===== src/rtl/reg_bank_arbiter.sv =====
// Round-robin write arbiter in front of a DEPTH x WIDTH register bank; sequences each write as
// setup -> enable strobe -> hold. Define ADDR_CHECK_EN to add the Err output and skip the strobe for out-of-range addresses.
module reg_bank_arbiter #(
   parameter int WIDTH = 8,
   parameter int DEPTH = 4,
   parameter int AW    = 2
) (
   input  logic             Clk,
   input  logic             Rst,
   input  logic             Req0,
   input  logic [AW-1:0]    Addr0,
   input  logic [WIDTH-1:0] Data0,
   input  logic             Req1,
   input  logic [AW-1:0]    Addr1,
   input  logic [WIDTH-1:0] Data1,
   output logic             Gnt0,
   output logic             Gnt1,
   output logic             Ack0,
   output logic             Ack1,
   output logic [DEPTH-1:0] WrEn,
   output logic [WIDTH-1:0] WrData,
   output logic             Busy
`ifdef ADDR_CHECK_EN
   ,
   output logic             Err
`endif
);

   typedef enum logic [1:0] {IDLE, SETUP, STROBE, HOLD} state_t;

   state_t             state_q;
   logic               gnt0_q, gnt1_q, ack0_q, ack1_q, busy_q;
   logic [DEPTH-1:0]   wren_q;
   logic [WIDTH-1:0]   wrdata_q;
   logic [AW-1:0]      addr_q;
   logic               win_q;   // requester owning the current transaction
   logic               last_q;  // requester that completed the previous write
`ifdef ADDR_CHECK_EN
   logic               err_q;
`endif

   logic               elig0, elig1, start_d, pick1_d;
   logic [DEPTH-1:0]   dec_d;

   // NOTE: every combinational output gets a default before any conditional write, so no latch is inferred.
   always_comb begin
      // A requester whose Ack is high is still dropping Req; it must not win again this cycle.
      elig0   = Req0 & ~ack0_q;
      elig1   = Req1 & ~ack1_q;
      start_d = elig0 | elig1;
      pick1_d = elig1 & (~elig0 | ~last_q);
      dec_d   = '0;
      for (int i = 0; i < DEPTH; i++) begin
         if (addr_q == AW'(i)) dec_d[i] = 1'b1;
      end
   end

   // NOTE: all state here uses non-blocking assignments so every register samples pre-edge values.
   always_ff @(posedge Clk) begin
      if (Rst) begin
         state_q  <= IDLE;
         gnt0_q   <= 1'b0;
         gnt1_q   <= 1'b0;
         ack0_q   <= 1'b0;
         ack1_q   <= 1'b0;
         busy_q   <= 1'b0;
         wren_q   <= '0;
         wrdata_q <= '0;
         addr_q   <= '0;
         win_q    <= 1'b0;
         last_q   <= 1'b1;
`ifdef ADDR_CHECK_EN
         err_q    <= 1'b0;
`endif
      end else begin
         ack0_q <= 1'b0;
         ack1_q <= 1'b0;
`ifdef ADDR_CHECK_EN
         err_q  <= 1'b0;
`endif
         case (state_q)
            IDLE: begin
               if (start_d) begin
                  win_q    <= pick1_d;
                  gnt0_q   <= ~pick1_d;
                  gnt1_q   <= pick1_d;
                  addr_q   <= pick1_d ? Addr1 : Addr0;
                  wrdata_q <= pick1_d ? Data1 : Data0;
                  busy_q   <= 1'b1;
                  state_q  <= SETUP;
               end
            end
            SETUP: begin
               // An out-of-range address decodes to all-zero enables.
               wren_q  <= dec_d;
               state_q <= STROBE;
`ifdef ADDR_CHECK_EN
               if (dec_d == '0) state_q <= HOLD;
`endif
            end
            STROBE: begin
               wren_q  <= '0;
               state_q <= HOLD;
            end
            HOLD: begin
               gnt0_q  <= 1'b0;
               gnt1_q  <= 1'b0;
               busy_q  <= 1'b0;
               ack0_q  <= ~win_q;
               ack1_q  <= win_q;
               last_q  <= win_q;
`ifdef ADDR_CHECK_EN
               err_q   <= (dec_d == '0);
`endif
               state_q <= IDLE;
            end
            default: state_q <= IDLE;
         endcase
      end
   end

   assign Gnt0   = gnt0_q;
   assign Gnt1   = gnt1_q;
   assign Ack0   = ack0_q;
   assign Ack1   = ack1_q;
   assign WrEn   = wren_q;
   assign WrData = wrdata_q;
   assign Busy   = busy_q;
`ifdef ADDR_CHECK_EN
   assign Err    = err_q;
`endif

endmodule


===== config.mk =====
export PLATFORM = ihp-sg13g2
export DESIGN_NAME = reg_bank_arbiter
export DESIGN_NICKNAME = d
export VERILOG_FILES = /design/src/rtl/reg_bank_arbiter.sv
export SDC_FILE = /design/constraint.sdc
export NUM_CORES = 1
export LEC_CHECK = 0
export BUFFER_PORTS_ARGS = -buffer_cell sg13g2_buf_2
export CAP_MARGIN = 30
export CORE_MARGIN = 20
export CORE_UTILIZATION = 51
export CTS_CLUSTER_DIAMETER = 50
export CTS_CLUSTER_SIZE = 5
export DETAILED_ROUTE_END_ITERATION = 7
export PLACE_DENSITY = 0.91
export REMOVE_ABC_BUFFERS = 1
export SLEW_MARGIN = 20
export SYNTH_ARGS = -nofsm -noshare
export SYNTH_HDL_FRONTEND = slang
export SYNTH_SLANG_ARGS = --single-unit

===== constraint.sdc =====
create_clock -name Clk -period 0.9 [get_ports Clk]
set_input_delay 0.135 -clock Clk [delete_from_list [all_inputs] [get_ports Clk]]
set_output_delay 0.135 -clock Clk [all_outputs]
set_load 0.1 [all_outputs]

===== ihp-sg13g2_excerpts/config.mk =====
# From ihp-sg13g2/config.mk (excerpt)
# A value set with ?= is a default, which the design's own settings replace.
export DONT_USE_CELLS += \
sg13g2_lgcp_1 \
sg13g2_sighold \
sg13g2_slgcp_1 \
sg13g2_dfrbp_2
export CORE_MARGIN ?= 17.5
export PLACE_DENSITY ?= 0.65
export MIN_ROUTING_LAYER    ?= Metal2
export MAX_ROUTING_LAYER    ?= Metal5

===== ihp-sg13g2_excerpts/tech.lef =====
# From ihp-sg13g2/lef/sg13g2_tech.lef (excerpt)
LAYER Metal2
  TYPE ROUTING ;
  DIRECTION VERTICAL ;
  PITCH 0.48 ;
  WIDTH 0.20 ;
END Metal2
LAYER Metal3
  TYPE ROUTING ;
  DIRECTION HORIZONTAL ;
  PITCH 0.42 ;
  WIDTH 0.20 ;
END Metal3
LAYER Metal4
  TYPE ROUTING ;
  DIRECTION VERTICAL ;
  PITCH 0.48 ;
  WIDTH 0.20 ;
END Metal4
LAYER Metal5
  TYPE ROUTING ;
  DIRECTION HORIZONTAL ;
  PITCH 0.42 ;
  WIDTH 0.20 ;
END Metal5
# From ihp-sg13g2/lef/sg13g2_stdcell.lef (excerpt)
SITE CoreSite
  CLASS CORE ;
  SIZE 0.48 BY 3.78 ;
END CoreSite

===== ihp-sg13g2_excerpts/setRC.tcl =====
# From ihp-sg13g2/setRC.tcl (excerpt)
# kohm/um and pF/um, for estimates until the routed wires are extracted.
set_layer_rc -layer Metal2 -resistance 2.53519E-03 -capacitance 1.69121E-04
set_layer_rc -layer Metal3 -resistance 1.54329E-03 -capacitance 1.82832E-04
set_layer_rc -layer Metal4 -resistance 6.31424E-04 -capacitance 1.66454E-04
set_layer_rc -layer Metal5 -resistance 6.84051E-04 -capacitance 8.57431E-05
set_wire_rc -signal -resistance 2.07259E-03 -capacitance 1.73072E-04
set_wire_rc -clock -resistance 2.48603E-03 -capacitance 1.44812E-04

===== ihp-sg13g2_excerpts/cells.lib =====
/* Excerpt of the cell library that the flow read, with its values unchanged. Cells: for some kinds
   of gate, the type with the most instances after synthesis (run 1). It also covers part of the
   worst setup path after synthesis (run 1). Delay tables are given for some arcs of that path.
   Where several tables fit an arc's edges, the slowest sets its delay; tables that set no delay on
   this path are left out. Everything else is left out. */
/* ihp-sg13g2/lib/sg13g2_stdcell_typ_1p20V_25C.lib */
library (sg13g2_stdcell_typ_1p20V_25C) {
  delay_model : table_lookup;
  capacitive_load_unit (1,pf);
  leakage_power_unit : "1pW";
  time_unit : "1ns";
  voltage_unit : "1V";
  nom_temperature : 25;
  nom_voltage : 1.2;
  operating_conditions (sg13g2_stdcell_typ_1p20V_25C) {
    process : 1;
    temperature : 25;
    voltage : 1.2;
  }
  lu_table_template (TIMING_DELAY_7x7ds1) {
    variable_1 : input_net_transition;
    variable_2 : total_output_net_capacitance;
  }
  cell (sg13g2_a22oi_1) {
    area : 10.8486;
    cell_leakage_power : 138.865;
    pin (Y) {
      direction : "output";
      function : "!((A1*A2)+(B1*B2))";
    }
    pin (A1) {
      direction : "input";
      capacitance : 0.00310361;
    }
    pin (A2) {
      direction : "input";
      capacitance : 0.00309569;
    }
    pin (B1) {
      direction : "input";
      capacitance : 0.00303787;
    }
    pin (B2) {
      direction : "input";
      capacitance : 0.00301539;
    }
  }
  cell (sg13g2_dfrbpq_1) {
    area : 48.9888;
    cell_leakage_power : 510.516;
    pin (Q) {
      direction : "output";
      function : "IQ";
    }
    pin (CLK) {
      direction : "input";
      capacitance : 0.00276968;
    }
    pin (D) {
      direction : "input";
      capacitance : 0.00141962;
    }
    pin (RESET_B) {
      direction : "input";
      capacitance : 0.00508666;
    }
    ff (IQ,IQN) {
      clear : "RESET_B'";
      clocked_on : "CLK";
      next_state : "D";
    }
  }
  cell (sg13g2_inv_1) {
    area : 5.4432;
    cell_leakage_power : 63.0032;
    pin (Y) {
      direction : "output";
      function : "!(A)";
    }
    pin (A) {
      direction : "input";
      capacitance : 0.00286745;
    }
  }
  cell (sg13g2_nand3b_1) {
    area : 12.7008;
    pin (Y) {
      direction : "output";
      function : "!(!A_N*B*C)";
      timing () {
        related_pin : "A_N";
        timing_sense : positive_unate;
        timing_type : combinational;
        cell_rise (TIMING_DELAY_7x7ds1) {
          index_1 ("0.0186, 0.0966, 0.174, 0.3294, 0.6408, 1.263, 2.5074");
          index_2 ("0.001, 0.0234, 0.039, 0.0648, 0.108, 0.18, 0.3");
          values ( \
            "0.0549079, 0.1195, 0.162832, 0.234508, 0.354152, 0.553448, 0.885461", \
            "0.088347, 0.153572, 0.19705, 0.268636, 0.388261, 0.587871, 0.919588", \
            "0.109583, 0.17525, 0.218786, 0.290191, 0.409819, 0.609231, 0.94149", \
            "0.139806, 0.207043, 0.25019, 0.321721, 0.441278, 0.640783, 0.972894", \
            "0.180736, 0.252942, 0.295869, 0.367354, 0.48638, 0.685741, 1.01781", \
            "0.236668, 0.320865, 0.363197, 0.434253, 0.55363, 0.751948, 1.08296", \
            "0.308638, 0.411987, 0.459141, 0.530151, 0.649159, 0.848522, 1.18019" \
          );
        }
      }
    }
    pin (A_N) {
      direction : "input";
      capacitance : 0.00222256;
    }
    pin (B) {
      direction : "input";
      capacitance : 0.00297309;
    }
    pin (C) {
      direction : "input";
      capacitance : 0.00298984;
    }
  }
  cell (sg13g2_o21ai_1) {
    area : 9.072;
    cell_leakage_power : 126.64;
    pin (Y) {
      direction : "output";
      function : "!((A1+A2)*B1)";
      timing () {
        related_pin : "B1";
        timing_sense : negative_unate;
        timing_type : combinational;
        when : "(!A1 * A2)";
        cell_rise (TIMING_DELAY_7x7ds1) {
          index_1 ("0.0186, 0.0966, 0.174, 0.3294, 0.6408, 1.263, 2.5074");
          index_2 ("0.001, 0.0234, 0.039, 0.0648, 0.108, 0.18, 0.3");
          values ( \
            "0.0262113, 0.103863, 0.156151, 0.242507, 0.386914, 0.627693, 1.0289", \
            "0.049992, 0.147256, 0.200681, 0.287231, 0.43188, 0.672791, 1.0747", \
            "0.0625123, 0.18345, 0.241251, 0.329751, 0.474512, 0.715363, 1.11694", \
            "0.0802571, 0.241576, 0.311932, 0.411152, 0.56194, 0.803997, 1.20556", \
            "0.103777, 0.328262, 0.421662, 0.547293, 0.722422, 0.979961, 1.38616", \
            "0.13537, 0.446501, 0.576663, 0.744918, 0.972709, 1.28196, 1.72688", \
            "0.176977, 0.604649, 0.788552, 1.02673, 1.33513, 1.7471, 2.29607" \
          );
        }
      }
    }
    pin (A1) {
      direction : "input";
      capacitance : 0.00337155;
    }
    pin (A2) {
      direction : "input";
      capacitance : 0.0033406;
    }
    pin (B1) {
      direction : "input";
      capacitance : 0.00320963;
    }
  }
}

## Yosys cells after proc, flatten, opt, wreduce, memory -nomap -nowiden

Cells that the tools add are included.

| word-level totals | value |
|---|---|
| logic and storage cells | 52 |
| bits in registers | 23 |
| input port bits | 24 |
| output and inout bits | 17 |

| operators by class | value |
|---|---|
| eq/ne operators | 7 |
| reduce and logical (&&, ||, !) cells | 7 |
| bitwise operators | 12 |
| multiplexer cells | 15 |

Operator list:

| operator | number |
|---|---|
| $eq A2 B2 Y1 const B | 4 |
| $mux W8 | 1 |
| $pmux W2 S4 | 1 |
| $pmux W4 S2 | 1 |
| $mux W1 | 7 |
| $not A1 Y1 | 7 |
| $pmux W1 S2 | 3 |
| $eq A2 B1 Y1 const B | 2 |
| $logic_not A2 Y1 | 2 |
| $mux W2 | 2 |
| $reduce_and A2 Y1 | 2 |
| $reduce_bool A2 Y1 | 2 |
| $and A1 B1 Y1 | 3 |
| $ne A2 B2 Y1 const B | 1 |
| $or A1 B1 Y1 | 2 |
| $reduce_or A2 Y1 | 1 |

## Longest topological paths before layout

Gate-level depths: netlist (run 1).

| logic depth | value |
|---|---|
| depth in word-level cells | 8 |
| mapped depth | 5 |
| gate-level depth less buffers | 4 |

## Worst setup path before layout (run 1)

No wires, ideal clock.

| timing path | value |
|---|---|
| path type | register -> register |
| from | register ack0_q (netlist: Ack0) |
| to | register wrdata_q[0] (netlist: WrData[0]) |
| required time | 769 ps |
| path slack | -222 ps |
| buffers on the path | 1 |
| cell stages (with the launch flop) | 6 |
| arrival time | 992 ps |
| cell sequence | dfrbpq_1 > nand3b_1 > and4_1 > buf_8 > a22oi_1 > o21ai_1 |

| on the way | value |
|---|---|
| cells in the longest elaborated chain, start to end | 6 |

Ends and longest elaborated chain:

| what | RTL line | text |
|---|---|---|
| start, declared | 32 | `logic gnt0_q, gnt1_q, ack0_q, ack1_q, busy_q;` |
| start signal, assigned | 109 | `ack0_q <= ~win_q;` |
| $not A1 Y1 (*) | 48 | `elig0 = Req0 & ~ack0_q;` |
| $and A1 B1 Y1 (*) | 48 |  |
| $not A1 Y1 | 51 | `pick1_d = elig1 & (~elig0 \| ~last_q);` |
| $or A1 B1 Y1 | 51 |  |
| $and A1 B1 Y1 | 51 |  |
| $mux W8 | 88 | `wrdata_q <= pick1_d ? Data1 : Data0;` |
| end signal, assigned | 88 |  |
| end, declared | 34 | `logic [WIDTH-1:0] wrdata_q;` |

Mark *: on every way between the ends. The rest lies on a longest branch, timed or not.
A chain may end at the register's enable or synchronous reset.

## Final worst setup path (run 1)

| timing path | value |
|---|---|
| from | register ack0_q (netlist: Ack0) |
| to | register wrdata_q[6] (netlist: WrData[6]) |

The elaborated chain is that of the path after synthesis.

## Use of the excerpt's cells after synthesis (run 1)

Cells by type:

| cell | number | total area (µm²) |
|---|---|---|
| dfrbpq_1 | 23 | 1126.7 |
| inv_1 | 15 | 81.6 |
| o21ai_1 | 14 | 127.0 |
| a22oi_1 | 13 | 141.0 |
| nand3b_1 | 1 | 12.7 |
| other types (23) | 58 | 569.7 |
| total | 124 | 2058.9 |

## Slew, load and delay along the worst setup path after synthesis (run 1)

No wires, ideal clock.

| start of the path | value |
|---|---|
| path type | register -> register |
| launch clock arrival | 0.0000 ns |

Arc by arc:

| cell | pins | edge in and out | input slew (ns) | load (pF) | cell delay (ns) |
|---|---|---|---|---|---|
| dfrbpq_1 | CLK -> Q | rise -> rise | 0.0000 | 0.1081 | 0.4474 |
| nand3b_1 | A_N -> Y | rise -> rise | 0.4426 | 0.0056 | 0.1690 |
| and4_1 | D -> X | rise -> rise | 0.0519 | 0.0087 | 0.1802 |
| buf_8 | A -> X | rise -> rise | 0.0619 | 0.0315 | 0.0889 |
| a22oi_1 | A2 -> Y | rise -> fall | 0.0310 | 0.0031 | 0.0623 |
| o21ai_1 | B1 -> Y | fall -> rise | 0.0717 | 0.0014 | 0.0441 |

| end of the path | value |
|---|---|
| arrival time | 0.9919 ns |
| required time | 0.7694 ns |
| path slack | -0.2224 ns |

==> impl_results.md, run 1 <==
* First-pass GRT wire length at around 7400 µm
* Routability cong. at 0.492
* Clock slew at reported path FFs at around 70 ps
* Antenna Nets Post-Route at 0
* Cells after synthesis at between 100 and 150
* #FFs+latches synth at 23
* Num rows at 16
* Wirelength per Cell at about 25 µm
* Final worst path period need at just under 900 ps
* Final hold violation count at 0
* Synth cell types at 28
* Cell breakdown of the critical path: nor2b_2, buf_2, buf_8, and2_1, a22oi_1, o21ai_1
* Critical Path End Type: flop
* Die area at 10700 µm²
* R2R cell count at 6
* Maximum vdd drop at 10.2 mV
* Total Routing Usage GR at approximately 6.4%
* Critical Path AT at around 960 ps
* YS warnings at 1
* Filler instances at 153
* Half-perimeter wire length after placement at ~3800 µm
* Avg Cell Area, Syn at 16.6 µm²
* Combinational power share at a little under a quarter
* N_taps at 0
* Synth Cell Area at 2060 µm²
* Ports at 41
* Initial Util at 53.7%
* Placed Cells at between 150 and 200
* CTS tree: done
* Chip height at approximately 100 µm
* Largest net degree at the start of global routing at 9
* # H-tree levels at 2
* Total of max-cap violations at 0
* NetSw at approximately 660 µW
* Req. time, crit path at 970 ps
* Clk sinks at 23
* Actual slew at the worst max-slew pin at roughly 220 ps
* Chip width at slightly above 100 µm
* GRT overflow at 0
* RSZ-0062 raised after global routing: yes
* 1st-iter DRT viols at 103
* Multi-input combinational cell area at between 700 and 800 µm²
* Register area at ~1100 µm²
* DRT Pass-1 Iters at 4
* Pins over their fanout limit at 0
* Clk pwr share at about 14%
* Leak at 0.0847 µW
* Metal4 wire len at about 530 µm
* Final wirelength at ~5300 µm
* Routed vias/inst at 5.81
* Critical path launch point type: flop
* Switch share at a little over a quarter
* Clock latency at the later pin of the worst-skew pair at 210 ps
* Hold path depth at 2
* CTS buffer count at 5
* Vias at around 1.2k
* Hold_sp: Rst
* WL Metal3 at roughly 1900 µm
* Int Power at roughly 1800 µW
* DRT Metal2 WL at 2850 µm
* Max_slew headroom at between 90 and 100%
* Ant diodes at 0
* Hold Crit Class: primary input to flop
* Number of port buffers at 40
* Area Overhead vs Synth at 37.4%
* Fraction of the cycle the final worst path needs at about 99%
* Max clock buf depth at 2
* Root buffer cell: buf_2
* Slowest Stage Delay on Critical Path at ~210 ps
* Area after DPL at between 2000 and 3000 µm²
* Status: finished clean
* Final setup vio count at 0
* Fmax at approximately 1.1 GHz
* Worst Hold End: WrEn[3]
* Slowest CP cell: dfrbpq_2
* Reg-to-reg slack, setup at 10 ps
* Clock Skew at around 16 ps
* Share of cells above drive strength 1 at between 30% and 40%
* Top FF cell, synth: dfrbpq_1
* Reg-to-reg endpoint: WrData[6]
* Cell area after layout at 2830 µm²
* Vias in the first global route at 1109
* Initial antenna violation count at 0
* CORE AREA at about 3800 µm²
* Sequential share of power at between 60% and 70%
* Reg-to-reg critical path startpoint: Ack0
* Crit-path max FO at 7
* Finished Layout Cells at approximately 210
* Fin nets at about 240
* DRC violations left at 0
* Register area share after synthesis at 54.7%
* Slew Viols, Final at 0
* Worst setup path class: flop to flop
* Hold buffers post-CTS at 0
* Power Dens Cells at approximately 860 nW/µm²
[kinds of logic after synthesis]
kind of cell | count (synthesis) | synth area share, %
simple gates | 44 | 20.0
compound gates | 34 | 16.5
flops | 23 | 54.7
buf+inv | 20 | 6.79
xor+xnor | 1 | 0.705
mux | 1 | 0.881
other cells | 1 | 0.353
[worst max-delay path by stage]
stage | startpoint | slack [ps] | to | cells after the start
4_1_cts | Ack0 | 7 | WrData[6] | 5
2_1_floorplan | Ack0 | -290 | WrData[0] | 4
3_5_place_dp | Req1 | -7 | WrData[3] | 6
5_1_grt | state_q[0] | -50 | WrEn[3] | 5
3_3_place_gp | Req1 | 30 | WrData[5] | 6
6_report | Ack0 | 10 | WrData[6] | 6
[layer usage]
metal	part of all wire, %	global-route usage (%)
Metal2	54	19.3
Metal3	36	8.07
Metal4	10	0
Metal5	0	0
[through the flow]
step	worst slack (ps)	hold WS (ps)	power, µW	setup TNS, ps	util [%]
after global routing	-46.2	87.3	2500	-188	73.8
after floorplan	-292	188	1900	-3540	-
after detailed placement	-7.14	264	2070	-8.96	69.9
after global placement	25.5	248	2060	0	69.9
after CTS	6.98	81.9	2390	0	71.4
final	11.1	95.3	2430	0	73.8
[worst max-delay path, delay by kind of cell, from the launching register on]
kind | cells | cell delay (ps)
DFF | 1 | 210
AOI/OAI and AO/OA | 2 | 130
and+or+nand+nor | 2 | 200
buffers and inverters | 2 | 210
[what timing repair did]
action,CTS,global route
setup buffers,0,9
setup endpoints to repair,5,15
pin swaps,0,6
resized for setup,3,7
gates cloned,0,0
[Yosys cell counts (2+ instances only)]
cell type | count | area (µm²)
nor2_1 | 3 | 21.8
nor2b_2 | 2 | 25.4
and2_1 | 12 | 109
nand3_1 | 4 | 36.3
nor2b_1 | 3 | 27.2
buf_2 | 3 | 27.2
nand4_1 | 2 | 21.8
nor3_1 | 6 | 54.4
a22oi_1 | 13 | 141
a21oi_1 | 5 | 45.4
dfrbpq_1 | 23 | 1130
nand2_1 | 5 | 36.3
o21ai_1 | 14 | 127
inv_1 | 15 | 81.6
[flip-flops by register name (all words and copies together), names as in the netlist]
register,count
Ack1,1
Busy,1
state_q,2
win_q,1
Ack0,1
addr_q,2
Gnt1,1
WrData,8
WrEn,4
Gnt0,1
last_q,1
[power groups by stage]
stage	Combinational, µW	Clock, µW	Sequential (µW)
after floorplan	149	0	1750
after global placement	518	0	1540
after detailed placement	530	0	1540
after CTS	532	336	1520
after global routing	608	370	1530
final	573	340	1520
[final cells by class]
class                           instances  area share [%]
Multi-Input combinational cell         80            28.0
Inverter                               15            2.95
Clock buffer                            5            1.60
Timing Repair Buffer                   64            21.4
Tie cell                               23            5.90
Clock inverter                          1           0.192
Sequential cell                        23            40.0
[layout by cell type, fill, tap and decap left out, types with 6 or more instances in the layout]
cell       n
a22oi_1   13
and2_1    12
buf_1     14
buf_2     51
dfrbpq_1  20
inv_1     15
nor3_1     6
o21ai_1   14
tiehi     23
No activity file was read; power rests on OpenSTA's default activity.
==> run 2, diff against run 1 <==
--- a/config.mk
+++ b/config.mk
@@ -8,11 +8,11 @@
 export BUFFER_PORTS_ARGS = -buffer_cell sg13g2_buf_2
 export CAP_MARGIN = 30
 export CORE_MARGIN = 20
-export CORE_UTILIZATION = 51
+export CORE_UTILIZATION = 32
 export CTS_CLUSTER_DIAMETER = 50
 export CTS_CLUSTER_SIZE = 5
 export DETAILED_ROUTE_END_ITERATION = 7
-export PLACE_DENSITY = 0.91
+export PLACE_DENSITY = 0.65
 export REMOVE_ABC_BUFFERS = 1
 export SLEW_MARGIN = 20
 export SYNTH_ARGS = -nofsm -noshare
==> run 2 against run 1 <==
Net effect: worst setup slack better by 70 ps; cell area fell by 0.19%; utilization is 27 points lower; sequential power about the same; maximum frequency grew 8.6%; clock-buffer cell count is the same; via count shrank 14%; critical endpoint unchanged; clock skew shrank 12 ps; global-route usage down 2.3 points; die area rose by 35%.
==> impl_results.md, run 2 (synthesis gave the netlist of run 1 again) <==
* # H-tree levels at 2
* Final hold violation count at 0
* Pins over their fanout limit at 0
* Combinational power share at between 20% and 30%
* Share of cells above drive strength 1 at between 20 and 30%
* Routed vias/inst at ~5
* Clock latency at the later pin of the worst-skew pair at 190 ps
* Chip width at roughly 120 µm
* Fin Setup TNS at 0 ps
* Slew Viols, Final at 0
* Critical path launch point type: flop
* Cell area after layout at ~2800 µm²
* Largest net degree at the start of global routing at 9
* WL Metal3 at approximately 2200 µm
* NetSw at approximately 630 µW
* Critical Path AT at just under 900 ps
* Sequential share of power at 61.0%
* Multi-input combinational cell area at roughly 790 µm²
* Half-perimeter wire length after placement at about 3700 µm
* Initial antenna violation count at 0
* Initial Util at 34.2%
* Fin nets at ~240
* Final wirelength at 4360 µm
* Area after DPL at 2710 µm²
* Register area at 1130 µm²
* Largest register FFs at 8
* Actual slew at the worst max-slew pin at between 200 and 250 ps
* Chip height at 120 µm
* CTS buffer count at 5
* CORE AREA at 6020 µm²
* Hold_sp: Data1[1]
* R2R cell count at 5
* Power Dens Cells at 887 nW/µm²
* Clock Skew at between 3 and 4 ps
* Clk pwr share at 17.2%
* Status: finished clean
* Critical Path End Type: flop
* Area Overhead vs Synth at 37.1%
* DRT Pass-1 Iters at 4
* Wirelength per Cell at just over 20 µm
* N_taps at 0
* Fmax at roughly 1.2 GHz
* Worst setup path class: flop to flop
* Hold Crit Class: primary input to flop
* Switch share at about 25%
* Top Metal Used: Metal4
* Final worst path period need at 819 ps
* Hold path depth at 3
* Total of max-cap violations at 0
* Metal4 wire len at 38 µm
* Vias in the first global route at between 1k and 1.5k
* Fraction of the cycle the final worst path needs at between 90 and 100%
* Filler instances at 369
* Vias at approximately 1.1k
* CP Launch Point: Ack1
* Int Power at around 1900 µW
* DRC violations left at 0
* Ant diodes at 0
* RSZ-0062 raised after global routing: no
* Root buffer cell: buf_4
* Final setup vio count at 0
* Maximum vdd drop at just under 5 mV
* First-pass GRT wire length at roughly 6400 µm
* Max clock buf depth at 2
* Num rows at 20
* Clk sinks at 23
* Antenna Nets Post-Route at 0
* GRT overflow at 0
* Commonest cells after routing, fill and taps aside: buf_2, tiehi, dfrbpq_1, inv_1, buf_1
* 1st-iter DRT viols at between 50 and 60
* Leak at ~0.21 µW
* Number of port buffers at 40
* Total Routing Usage GR at just over 4%
* Max_slew headroom at between 90% and 100%
* Reg-to-reg critical path startpoint: Ack1
* Req. time, crit path at 970 ps
* Most common cell after layout, fill and taps aside: buf_2
* Die area at between 10000 and 15000 µm²
* Ports at approximately 40
* CTS tree: done
* Crit-path max FO at 8
* Clock slew at reported path FFs at ~50 ps
* DRT Metal2 WL at ~2100 µm
* Routability cong. at 0.505
==> run 2: worst paths after layout <==
path | endpoint | slack, ps
worst max register to register | WrData[6] | 80
worst min register to register | Ack0 | 260
worst min-delay path | WrData[1] | 140
worst max-delay path | WrData[6] | 80
==> run 2: area by class of cell <==
cell class	count	area share [%]
Clock buffer	5	2.57
Clock inverter	1	0.193
Multi-Input combinational cell	80	27.8
Sequential cell	23	40.1
Timing Repair Buffer	63	20.5
Inverter	15	2.89
Tie cell	23	5.91
==> run 2: layer usage <==
layer	vias to the layer above	global-route usage, %
Metal5	-	0
Metal2	450	9.00
Metal3	8	7.61
Metal4	0	0
Metal1	592	-
==> run 2: worst max-delay path, cell delays in order, from the launching register on <==
cell and delay [ps]:
dfrbpq_1 190, nor2b_2 90, and4_1 200, buf_8 100, a22oi_1 70, o21ai_1 50
==> run 2: per-stage QoR <==
| step | instances | util, % | total power, µW | hold slack [ps] | worst slack (ps) |
|---|---|---|---|---|---|
| 2_1_floorplan | 141 | - | 1900 | 188 | -292 |
| 3_3_place_gp | 200 | 44.9 | 2080 | 241 | 24.7 |
| 3_5_place_dp | 200 | 44.9 | 2080 | 246 | 24.2 |
| 4_1_cts | 206 | 46.2 | 2510 | 134 | 18.2 |
| 5_1_grt | 210 | 46.9 | 2600 | 135 | 0.473 |
| 6_report | 210 | 46.9 | 2500 | 141 | 81.1 |
==> run 2: repair_timing <==
action | CTS | global route
setup buffers | 0 | 4
hold buffers | 0 | 0
gates resized for setup | 0 | 4
setup endpoints to repair | 0 | 14
==> run 2: power by group through the flow <==
stage,clock network (µW),registers [µW],logic (µW)
global placement,0,1540,538
detailed placement,0,1540,539
finish,430,1530,548
CTS,446,1520,540
global route,484,1530,587
floorplan,0,1750,149
==> run 3, diff against run 2 <==
--- a/config.mk
+++ b/config.mk
@@ -14,7 +14,7 @@
 export DETAILED_ROUTE_END_ITERATION = 7
 export PLACE_DENSITY = 0.65
 export REMOVE_ABC_BUFFERS = 1
-export SLEW_MARGIN = 20
+export SLEW_MARGIN = 10
 export SYNTH_ARGS = -nofsm -noshare
 export SYNTH_HDL_FRONTEND = slang
 export SYNTH_SLANG_ARGS = --single-unit
==> constraint.sdc (replaced) <==
create_clock -name Clk -period 1.05 [get_ports Clk]
set_input_delay 0.1575 -clock Clk [delete_from_list [all_inputs] [get_ports Clk]]
set_output_delay 0.1575 -clock Clk [all_outputs]
set_load 0.1 [all_outputs]
==> run 3 against run 2 <==
Net effect: hold slack worse by 6.3 ps; clock power is 16% lower; non-clock buffer count shrank 11; sequential cell count stayed put; critical path depth is the same; utilization down 1.7 points; total power decreased by 16%; maximum frequency decreased by 9.7%; first-iteration DRC count down 33%.
==> impl_results.md, run 3 (synthesis gave the netlist of run 1 again) <==
* Final hold violation count at 0
* Metal4 wire len at 55 µm
* First-pass GRT wire length at around 6600 µm
* Reg-to-reg slack, setup at 140 ps
* Die area at between 10000 and 15000 µm²
* Slew Viols, Final at 0
* Post-CTS setup buffers at 0
* Vias in the first global route at around 1.1k
* # H-tree levels at 2
* Pins over their fanout limit at 0
* Reg-to-reg critical path startpoint: state_q[1]
* Chip height at 120 µm
* Initial antenna violation count at 0
* Actual slew at the worst max-slew pin at ~230 ps
* Fin nets at 224
* Hold buffers post-CTS at 0
* Total of max-cap violations at 0
* Fin Setup TNS at 0 ps
* Hold Crit Class: primary input to flop
* Status: finished clean
* Antenna Nets Post-Route at 0
* CTS tree: done
* Final wirelength at roughly 4300 µm
* R2R cell count at 5
* Total Routing Usage GR at 4.21%
* Critical Path AT at 960 ps
* Share of cells above drive strength 1 at a little over a quarter
* CORE AREA at 6020 µm²
* Crit-path max FO at 8
* Wirelength per Cell at roughly 21 µm
* Half-perimeter wire length after placement at ~3600 µm
* Leak at about 0.21 µW
* Worst setup path class: flop to flop
* Largest register FFs at 8
* Commonest cells after routing, fill and taps aside: buf_2, dfrbpq_1, tiehi, inv_1, o21ai_1
* Fraction of the cycle the final worst path needs at 86.3%
* Clock slew at reported path FFs at about 40 ps
* RSZ-0062 raised after global routing: no
* Cell breakdown of the critical path: nor2_2, and4_1, buf_8, a22oi_1, o21ai_1
* Clock Skew at roughly 4.8 ps
* Reg-to-reg endpoint: WrData[7]
* Ant diodes at 0
* Chip width at 120 µm
* GRT overflow at 0
* Clk sinks at 23
* DRT Metal2 WL at ~2000 µm
* Critical path launch point type: flop
* CP Launch Point: state_q[1]
* Max_slew headroom at 91.0%
* Num rows at 20
* Maximum vdd drop at between 5 and 6 mV
* Slowest Stage Delay on Critical Path at 220 ps
* Cts repair resizes at 0
* Clock latency at the later pin of the worst-skew pair at about 190 ps
* Number of port buffers at 40
* Hold slack at 135 ps
* Routability cong. at 0.498
* Power Dens Cells at around 780 nW/µm²
* Fmax at approximately 1.1 GHz
* Vias at between 1k and 1.5k
* Slowest CP cell: and4_1
* Most common cell after layout, fill and taps aside: buf_2
* Final setup vio count at 0
* Area Overhead vs Synth at 32.1%
* DRT Pass-1 Iters at 4
* WL Metal3 at roughly 2200 µm
* CTS buffer count at 5
* Total design power at about 2100 µW
* 1st-iter DRT viols at 34
* DRC violations left at 0
* Routed vias/inst at 5.16
* Max clock buf depth at 2
* Ports at between 40 and 50
* Req. time, crit path at 1100 ps
* Largest net degree at the start of global routing at 9
* Crit path to: WrData[7]
* N_taps at 0
* Final worst path period need at ~910 ps
* Initial Util at between 30% and 40%
* Filler instances at around 400
* Critical Path End Type: flop
* Root buffer cell: buf_4
[run 3: cell types whose count changed in the layout (fill, tap and decap cells not counted), sizes merged]
cell,before,now
buf,68,57
[run 3: critical path, delay by kind of cell, from the launching register on]
| kind | cells | cell delay, ps |
|---|---|---|
| DFF | 1 | 210 |
| buffers and inverters | 1 | 110 |
| AOI/OAI and AO/OA | 2 | 130 |
| and+or+nand+nor | 2 | 320 |
[run 3: how the worst min path moves through the flow]
stage               startpoint          to  cells past startpoint
floorplan                  Rst        Busy                      1
global placement         win_q        Ack0                      1
detailed placement       win_q        Ack0                      1
CTS                        Rst  state_q[1]                      2
global route               Rst  state_q[1]                      2
finish                     Rst     WrEn[2]                      2
[run 3: cell type report]
| cell class | count | area [µm²] | area share, % |
|---|---|---|---|
| flip-flops and latches | 23 | 1130 | 41.4 |
| multi-input cells | 80 | 786 | 28.9 |
| repair buffers | 52 | 481 | 17.7 |
| tie cells | 23 | 167 | 6.14 |
| inverters | 15 | 81.6 | 3.00 |
| clock buffers | 5 | 72.6 | 2.67 |
| clock inverters | 1 | 5.44 | 0.200 |
[run 3: per-layer routing]
| layer | global-route usage, % | share of wire (%) | up-vias |
|---|---|---|---|
| Metal1 | - | - | 573 |
| Metal2 | 9.40 | 47 | 442 |
| Metal3 | 7.63 | 52 | 12 |
| Metal4 | 0 | 1.3 | 0 |
| Metal5 | 0 | 0 | - |
[run 3: stage by stage]
| step | utilization, % | setup WS [ps] | instances | cell area, µm² |
|---|---|---|---|---|
| global placement | 43.9 | 120 | 193 | 2640 |
| floorplan | - | -142 | 141 | 2160 |
| finish | 45.2 | 144 | 199 | 2720 |
| detailed placement | 43.9 | 90.8 | 193 | 2640 |
| CTS | 45.2 | 139 | 199 | 2720 |
| global route | 45.2 | 58.1 | 199 | 2720 |
[run 3: report_power, final]
group,internal (µW),switching (µW),total [µW]
logic,129,320,449
clock network,178,185,363
registers,1270,28.7,1300
